--- config.mk ---
export PLATFORM = ihp-sg13g2
export DESIGN_NAME = pipe_ex_muldiv
export DESIGN_NICKNAME = d
export VERILOG_FILES = /design/src/rtl/pipe_ex_muldiv_pkg.sv /design/src/rtl/muldiv_div32.sv /design/src/rtl/pipe_ex_muldiv.sv
export SDC_FILE = /design/constraint.sdc
export NUM_CORES = 2
export LEC_CHECK = 0
export BUFFER_PORTS_ARGS = -buffer_cell sg13g2_buf_2
export CAP_MARGIN = 20
export CORE_ASPECT_RATIO = 0.8
export CORE_MARGIN = 35
export CORE_UTILIZATION = 25
export CTS_BUF_LIST = sg13g2_buf_8
export CTS_CLUSTER_DIAMETER = 60
export DETAILED_ROUTE_END_ITERATION = 6
export MAX_ROUTING_LAYER = Metal4
export PLACE_DENSITY = 0.34
export SLEW_MARGIN = 25
export SYNTH_ARGS = -nofsm -noshare
export SYNTH_HDL_FRONTEND = slang
export SYNTH_SLANG_ARGS = --single-unit
--- constraint.sdc ---
create_clock -name clk -period 14.06 [get_ports clk]
set_clock_uncertainty 0.15 [all_clocks]
set_input_delay 0.703 -clock clk [delete_from_list [all_inputs] [get_ports clk]]
set_output_delay 0.703 -clock clk [all_outputs]
set_load 0.1 [all_outputs]
--- src/rtl/pipe_ex_muldiv_pkg.sv ---
// Shared CPU package for the EX-stage multiply/divide unit.
// Holds the op encodings decoded by the ID control unit, the muldiv FSM
// state encoding, the divider iteration count and small helper functions.
package pipe_ex_muldiv_pkg;

  // Operation select carried from ID into EX (op[1]: divide, op[0]: signed).
  localparam logic [1:0] OP_MULTU = 2'b00;
  localparam logic [1:0] OP_MUL   = 2'b01;
  localparam logic [1:0] OP_DIVU  = 2'b10;
  localparam logic [1:0] OP_DIV   = 2'b11;

  // Muldiv FSM state encoding.
  localparam logic [1:0] ST_IDLE = 2'd0;
  localparam logic [1:0] ST_MUL  = 2'd1;
  localparam logic [1:0] ST_DIV  = 2'd2;
  localparam logic [1:0] ST_FIX  = 2'd3;

  // Restoring divider: one quotient bit per iteration.
  localparam int DIV_ITERS = 32;
  localparam int CNT_W     = 6;

  function automatic logic op_is_signed(input logic [1:0] o);
    return o[0];
  endfunction

  function automatic logic op_is_div(input logic [1:0] o);
    return o[1];
  endfunction

  // Two's-complement magnitude when the operand is treated as signed.
  function automatic logic [31:0] mag32(input logic [31:0] v, input logic is_signed);
    return (is_signed && v[31]) ? (~v + 32'd1) : v;
  endfunction

endpackage

--- src/rtl/muldiv_div32.sv ---
// Radix-2 restoring divider datapath for unsigned 32-bit magnitudes.
// Ports:
//   clk, rst   - clock, synchronous active-high reset
//   load       - capture dividend/divisor and clear the iteration count
//   step       - perform one restoring iteration (one quotient bit)
//   dividend   - unsigned dividend magnitude
//   divisor    - unsigned divisor magnitude (nonzero when stepped)
//   quotient   - quotient shift register (valid after DIV_ITERS steps)
//   remainder  - partial remainder (valid after DIV_ITERS steps)
//   last       - high while the step about to be taken is the final one
module muldiv_div32
  import pipe_ex_muldiv_pkg::*;
(
  input  logic        clk,
  input  logic        rst,
  input  logic        load,
  input  logic        step,
  input  logic [31:0] dividend,
  input  logic [31:0] divisor,
  output logic [31:0] quotient,
  output logic [31:0] remainder,
  output logic        last
);

  logic [31:0]      rem_q;
  logic [31:0]      quo_q;
  logic [31:0]      dvs_q;
  logic [CNT_W-1:0] cnt_q;

  logic [32:0] shifted;
  logic [32:0] trial;
  logic        fits;

  // The dividend is shifted out of the quotient register MSB-first into the
  // remainder while quotient bits are shifted in from the bottom. Because the
  // partial remainder stays below the divisor, the shifted value is below
  // twice the divisor, so bit 32 of the trial difference is a clean borrow.
  // NOTE: always_comb assigns every output on every path, so no latch is inferred.
  always_comb begin
    shifted = {rem_q, quo_q[31]};
    trial   = shifted - {1'b0, dvs_q};
    fits    = ~trial[32];
  end

  // NOTE: sequential state uses non-blocking assignments so every register samples pre-edge values.
  always_ff @(posedge clk) begin
    if (rst) begin
      rem_q <= '0;
      quo_q <= '0;
      dvs_q <= '0;
      cnt_q <= '0;
    end else if (load) begin
      rem_q <= '0;
      quo_q <= dividend;
      dvs_q <= divisor;
      cnt_q <= '0;
    end else if (step) begin
      rem_q <= fits ? trial[31:0] : shifted[31:0];
      quo_q <= {quo_q[30:0], fits};
      cnt_q <= cnt_q + 1'b1;
    end
  end

  assign quotient  = quo_q;
  assign remainder = rem_q;
  assign last      = (cnt_q == CNT_W'(DIV_ITERS - 1));

endmodule

--- src/rtl/pipe_ex_muldiv.sv ---
// EX-stage multiply/divide unit with architectural HI/LO registers.
// Ports:
//   clk, rst        - clock, synchronous active-high reset
//   start, op       - request from EX; op = MULTU/MUL/DIVU/DIV
//   a, b            - rs/rt operands after forwarding, sampled on acceptance
//   w_hi, w_lo      - MTHI/MTLO strobes (honoured only when idle)
//   wdata           - MTHI/MTLO data
//   flush           - abandon any in-flight operation
//   busy            - unit occupied (ID folds this into its stall)
//   done            - one-cycle pulse when a new HI/LO result lands
//   hi, lo          - HI/LO registers
module pipe_ex_muldiv
  import pipe_ex_muldiv_pkg::*;
(
  input  logic        clk,
  input  logic        rst,
  input  logic        start,
  input  logic [1:0]  op,
  input  logic [31:0] a,
  input  logic [31:0] b,
  input  logic        w_hi,
  input  logic        w_lo,
  input  logic [31:0] wdata,
  input  logic        flush,
  output logic        busy,
  output logic        done,
  output logic [31:0] hi,
  output logic [31:0] lo
);

  logic [1:0]  state;
  logic [31:0] a_q;
  logic [31:0] b_q;
  logic [1:0]  op_q;

  logic        accept;
  logic        div_load;
  logic        div_step;
  logic        div_last;
  logic [31:0] div_quo;
  logic [31:0] div_rem;

  logic [63:0] a_ext;
  logic [63:0] b_ext;
  logic [63:0] product;
  logic [31:0] fix_hi;
  logic [31:0] fix_lo;

  assign busy   = (state != ST_IDLE);
  assign accept = (state == ST_IDLE) && start && !flush;

  // The divider captures magnitudes straight from the ports on the accept
  // edge, in parallel with the operand latch, so it can iterate next cycle.
  assign div_load = accept && op_is_div(op);
  assign div_step = (state == ST_DIV) && !flush;

  muldiv_div32 u_div (
    .clk       (clk),
    .rst       (rst),
    .load      (div_load),
    .step      (div_step),
    .dividend  (mag32(a, op_is_signed(op))),
    .divisor   (mag32(b, op_is_signed(op))),
    .quotient  (div_quo),
    .remainder (div_rem),
    .last      (div_last)
  );

  // Single-cycle multiplier: extend both operands to 64 bits (sign or zero)
  // and keep the low 64 bits, which is the exact product in both cases.
  always_comb begin
    a_ext   = op_is_signed(op_q) ? {{32{a_q[31]}}, a_q} : {32'd0, a_q};
    b_ext   = op_is_signed(op_q) ? {{32{b_q[31]}}, b_q} : {32'd0, b_q};
    product = a_ext * b_ext;
  end

  // Sign fix-up and divide-by-zero result. Quotient is negative iff the
  // operand signs differ; remainder follows the dividend. The most-negative
  // by minus-one case needs no special path: its unsigned quotient
  // 0x80000000 is left un-negated because both signs are set.
  always_comb begin
    fix_hi = div_rem;
    fix_lo = div_quo;
    if (b_q == 32'd0) begin
      fix_hi = a_q;
      fix_lo = 32'hFFFF_FFFF;
    end else begin
      if (op_is_signed(op_q) && (a_q[31] ^ b_q[31])) fix_lo = ~div_quo + 32'd1;
      if (op_is_signed(op_q) && a_q[31])             fix_hi = ~div_rem + 32'd1;
    end
  end

  always_ff @(posedge clk) begin
    if (rst) begin
      state <= ST_IDLE;
      a_q   <= '0;
      b_q   <= '0;
      op_q  <= '0;
      hi    <= '0;
      lo    <= '0;
      done  <= 1'b0;
    end else if (flush) begin
      state <= ST_IDLE;
      done  <= 1'b0;
    end else begin
      done <= 1'b0;
      case (state)
        ST_IDLE: begin
          if (start) begin
            a_q  <= a;
            b_q  <= b;
            op_q <= op;
            if (!op_is_div(op))    state <= ST_MUL;
            else if (b == 32'd0)   state <= ST_FIX;
            else                   state <= ST_DIV;
          end else begin
            if (w_hi) hi <= wdata;
            if (w_lo) lo <= wdata;
          end
        end
        ST_MUL: begin
          hi    <= product[63:32];
          lo    <= product[31:0];
          done  <= 1'b1;
          state <= ST_IDLE;
        end
        ST_DIV: begin
          if (div_last) state <= ST_FIX;
        end
        default: begin
          hi    <= fix_hi;
          lo    <= fix_lo;
          done  <= 1'b1;
          state <= ST_IDLE;
        end
      endcase
    end
  end

endmodule

**After elaboration in Yosys (flattened, before gate mapping)**

Index checks and enable logic that the tools add are counted.

- Multiplexer cells: 23
- Bitwise operators: 8
- Equal/unequal tests: 8
- Multipliers: 1
- Reductions and logical operators: 21
- Add/subtract/negate cells: 6

Operator list:

| operator | count |
|---|---|
| 2-to-1 mux 32 bit | 13 |
| case mux 32 bit (3 select lines) | 2 |
| adder 32 x 1 -> 32 bit, second input constant | 4 |
| 2-to-1 mux 64 bit | 2 |
| NOT 32 bit | 4 |
| zero test 32 bit | 2 |
| multiplier 64 x 64 -> 64 bit | 1 |
| subtractor 33 x 32 -> 33 bit | 1 |
| != test 2 bit, second input constant | 5 |
| logical AND 1 bit | 8 |
| AND reduction 4 bit | 2 |
| adder 6 x 1 -> 6 bit, second input constant | 1 |
| equality test 6 x 5 -> 1 bit, second input constant | 1 |
| 2-to-1 mux 2 bit | 3 |
| OR reduction 2 bit | 3 |
| case mux 2 bit (2 select lines) | 1 |
| nonzero test 2 bit | 2 |
| NOT 1 bit | 3 |
| AND reduction 3 bit | 1 |
| equality test 2 x 1 -> 1 bit, second input constant | 1 |
| equality test 2 bit, second input constant | 1 |
| zero test 2 bit | 1 |
| 2-to-1 mux 1 bit | 2 |
| AND reduction 2 bit | 1 |
| 2 further kinds | 2 |

- Word-level logic and storage cells: 78
- Output and inout port bits: 66
- Register bits after elaboration: 234
- Input port bits: 104

**Depth between registers and ports, before layout**

- Depth in word-level cells: 5
- Mapped depth: 54
- Gate-level depth less buffers: 39

**Hierarchy**

A second synthesis with hierarchy kept.

- Cell total of the unflattened synthesis: 14437
- Area, all modules: 157206.0 um^2

Modules (own cells, without submodules):

| module | instances | area an instance (um^2) | cells each | seq. area each (um^2) |
|---|---|---|---|---|
| pipe_ex_muldiv | 1 | 144407.4 | 13489 | 6466.5 |
| muldiv_div32 | 1 | 12798.6 | 948 | 4996.9 |

**Least setup slack after synthesis**

No wires, ideal clock.

- Path type: reg2reg
- Start point: register b_q[5]
- End point: register hi[30]
- Setup slack: 8.425 ns
- Period minus slack after synthesis: 5.635 ns
- Buffers on the path: 12
- Stages on the path, launching flop included: 52
- Library setup time: 0.124 ns
- Required time: 13.786 ns
- Arrival time: 5.361 ns
- Path through: dfrbpq_1 > buf_8 > buf_16 > buf_8 > buf_4 > nand2_1 > xnor2_1 > xnor2_1 > xnor2_1 > xnor2_1 > buf_2 > a221oi_1 > a22oi_1 > buf_1 > nor2_1 > xnor2_1 > mux2_1 > or3_1 > [16 not listed] > o21ai_1 > a21oi_2 > o21ai_1 > buf_4 > a21oi_2 > o21ai_1 > a221oi_1 > buf_2 > o21ai_1 > o21ai_1 > a221oi_1 > nand2_1 > a21oi_2 > o21ai_1 > a21oi_2 > xnor2_1 > a221oi_1 > nor2_1

- Longest elaborated chain between the ends: 3
- Elaborated cells on any way between the ends: 5
- Those cells by class: 1 x mul; 3 x mux; 1 x reduce/logical

RTL lines:

| element | RTL line | RTL |
|---|---|---|
| from (decl) | pipe_ex_muldiv.sv:33 | `logic [31:0] b_q;` |
| from (signal assigned) | pipe_ex_muldiv.sv:97 | `b_q <= '0;` |
| from (signal assigned) | pipe_ex_muldiv.sv:111 | `b_q <= b;` |
| 2-to-1 mux 64 bit or zero test 32 bit (tied branches) | pipe_ex_muldiv.sv:73, pipe_ex_muldiv.sv:84 |  |
| multiplier 64 x 64 -> 64 bit or 2-to-1 mux 32 bit (tied branches) | pipe_ex_muldiv.sv:74, pipe_ex_muldiv.sv:84 |  |
| case mux 32 bit (3 select lines) * | pipe_ex_muldiv.sv:107 | `case (state)` |
| to (signal assigned) | pipe_ex_muldiv.sv:117 | `if (w_hi) hi <= wdata;` |
| to (signal assigned) | pipe_ex_muldiv.sv:122 | `hi <= product[63:32];` |
| to (signal assigned) | pipe_ex_muldiv.sv:131 | `hi <= fix_hi;` |
| to (decl) | pipe_ex_muldiv.sv:27 | `output logic [31:0] hi,` |

Every way passes the cells marked *; elsewhere a longest branch is shown, timed or not.
A chain may end at the register's enable or synchronous reset.

**Final worst setup path**

- Start point: register b_q[11]
- End point: register hi[17]

The elaborated chain is that of the path after synthesis.

==> results.yml <==
place:
  port_buffers: 169
  post-place-ws_ns: 5.30
  gp_congestion: 0.602
  placedCellCount: 13720
  dpl.hpwl_um: 466000
route:
  ant_nets: 0
  wl_per_cell_um: 38.2
  finalWirelength_um: 528000
  viasPerCell: 6.41
  first_pass_iters: 5
  drc_errors: 0
  drtIter0Drc: 4351
  vias: 88732
setup_path:
  end_kind: "flip-flop"
  path_delay_family: "compound AO/OA/AOI/OAI gates"
  critPathMaxFanout: 8
  max_stage_delay_ns: 0.49
  path_buf_inv: 4
  crit_top_cell: "xnor2_1"
  critPathKind: "reg -> reg"
  arrival_ns: 8.78
  worst_ep_required_time_ns: 14.12
  startpoint_type: "flip-flop"
  cpMaxStageDelayCell: "buf_1"
floorplanning:
  core_um2: 622000
  die-area_um2: 744000
  num_io_pins: 170
  tap-cell-count: 0
  die_w_um: 955
  die_h_um: 778
  start_util: 0.252
  rows: 186
clock_network:
  cts_resized: 0
  clk_latency_ns: 0.34
  cts-root-buf: "buf_8"
  clk_pin_slew_worst_paths_ns: 0.03
  cts_tree: "built"
  post-cts-setup-buffer-count: 0
  cts_made_buffers: 64
  clkSinkCount: 234
  hold_buffers: 0
  htreeDepth: 3
  cts_max_path_buffers: 3
logic_synthesis:
  post-synth-top-count-cell: "nand2_1"
  ys_seq_elements: 234
  yosys.area.top_type: "xnor2_1"
  avgSynthCellArea_um2: 11.1
  synthFlopType: "dfrbpq_1"
  yosys_warnings: 1
  seq_area_frac_synth: 0.0731
  synth_cell_types: 43
  synthTopCellsByArea: "xnor2_1 (20%), nand2_1 (10%), o21ai_1 (7.8%)"
  synthTopCellsByCount: "nand2_1 (2212), xnor2_1 (2207), o21ai_1 (1342)"
  netlist_instances: 14170
  syn-cell-area_um2: 157000
  yosys.area.top_type_share: 0.204
sta:
  setup_tns_ns: 0
  period_share: 0.620
  finalHoldViolCount: 0
  setup_viol: 0
  worstMarginPinSlew_ns: 1.06
  slew_violations: 0
  relSlewSlack: 0.576
  rsz0062_at_grt: "false"
  drv_fanout: 2
  fmax_mhz: 115
  final.setup.worst_slack_ns: 5.34
  hold_slack_ns: 0.158
  fin_crit_ns: 8.72
pwr:
  finalPower_mw: 2.65
  pwr_density_cell_nw_per_um2: 17.9
  ir_drop_uv: 1210
  p_leak_nw: 29800
hold_path:
  holdCritPathClass: "reg -> reg"
run:
  maxCapViolCount: 0
outcome:
  failed_checks: "max-fanout violations"
  status: "finished, violations left"
global_route:
  grtUsageTotal: 0.120
  antenna_found_initial: 13
  grt_pass1_wl_um: 732000
  grt_pass1_vias: 89826
  grt_max_degree: 9
  grt_overflow: 0
cells_and_area:
  drive_gt1_frac: 0.0256
  stdcell_count: 13839
  final_nets: 13890
  syn_to_final_growth_pct: -5.41
-- layout by cell type, fill, tap and decap left out, types with 76 or more instances in the layout --
cell / synthesis / layout
nor2b_1: 201 / 201
buf_2: 263 / 172
nand2_1: 2212 / 2212
a21oi_1: 1069 / 1069
buf_8: 263 / 76
nand3_1: 243 / 243
tiehi: 1 / 234
or2_1: 270 / 270
mux2_1: 76 / 76
nor3_1: 258 / 258
xor2_1: 737 / 737
or3_1: 86 / 86
nor2_1: 1123 / 1123
inv_1: 286 / 295
a21o_1: 343 / 343
a22oi_1: 350 / 350
and3_1: 77 / 77
buf_1: 1022 / 956
xnor2_1: 2207 / 2207
dfrbpq_1: 234 / 234
a221oi_1: 174 / 174
nand2b_1: 294 / 294
and2_1: 285 / 285
nand4_1: 266 / 266
o21ai_1: 1342 / 1342
-- sequential cells by signal (all words and copies together) (netlist names) --
signal and cells:
u_div.quotient 32, op_q 1, lo 32, a_q 32, b_q 32, u_div.remainder 32
done 1, u_div.cnt_q 6, u_div.dvs_q 32, state 2, hi 32
-- metrics by stage --
stage / instance area [um2] / util
floorplan: 158000 / -
global placement: 146000 / 0.235
detailed placement: 146000 / 0.235
CTS: 148000 / 0.238
global route: 148000 / 0.238
finish: 148000 / 0.238
-- cell type report --
cell class / instances / area [um2]
Timing Repair Buffer: 1128 / 8500
Tie cell: 234 / 1700
Multi-Input combinational cell: 11836 / 123000
Clock inverter: 32 / 292
Antenna cell: 11 / 59.9
Clock buffer: 76 / 1790
Fill cell: 45272 / 474000
Inverter: 288 / 1570
Sequential cell: 234 / 11500
-- final timing paths --
check | to | start | depth (start not counted) | slack [ns]
max | hi[17] | b_q[11] | 43 | 5.34
min | hi[24] | hi[24] | 2 | 0.16
max reg2reg | hi[17] | b_q[11] | 43 | 5.34
min reg2reg | hi[24] | hi[24] | 2 | 0.16
-- cells by family (layout without fill, tap and decap cells) --
logic type                count (synthesis)  in the layout  synth area share
AOI/OAI and AO/OA                      3299           3299             0.210
xor gates and xnor gates               2944           2944             0.273
buffers and inverters                  2099           1524             0.143
DFF                                     234            234            0.0731
muxes                                    78             78           0.00917
other                                     1            245         0.0000463
and+or+nand+nor                        5515           5515             0.293
-- per-layer routing --
layer / track usage / share of wire / vias up / wire [um]
Metal1: - / - / 45483 / -
Metal2: 0.172 / 0.44 / 41995 / 232000
Metal3: 0.175 / 0.54 / 1254 / 285000
Metal4: 0.00129 / 0.021 / 0 / 11000
Metal5: - / 0 / - / 0
-- worst min-delay path, delay by kind of cell (launching register included) --
family	cells	cell delay [ns]
flip-flops	1	0.18
AO/OA/AOI/OAI	1	0.07
AND/OR/NAND/NOR	1	0.03
-- where the power goes --
group / internal, mW / switching, mW / total [mW]
Clock: 0.412 / 0.271 / 0.711
Sequential: 0.935 / 0.0344 / 0.969
Combinational: 0.301 / 0.668 / 0.970
Total: 1.65 / 0.973 / 2.65
Note: power is estimated with default switching activity, not from simulation.
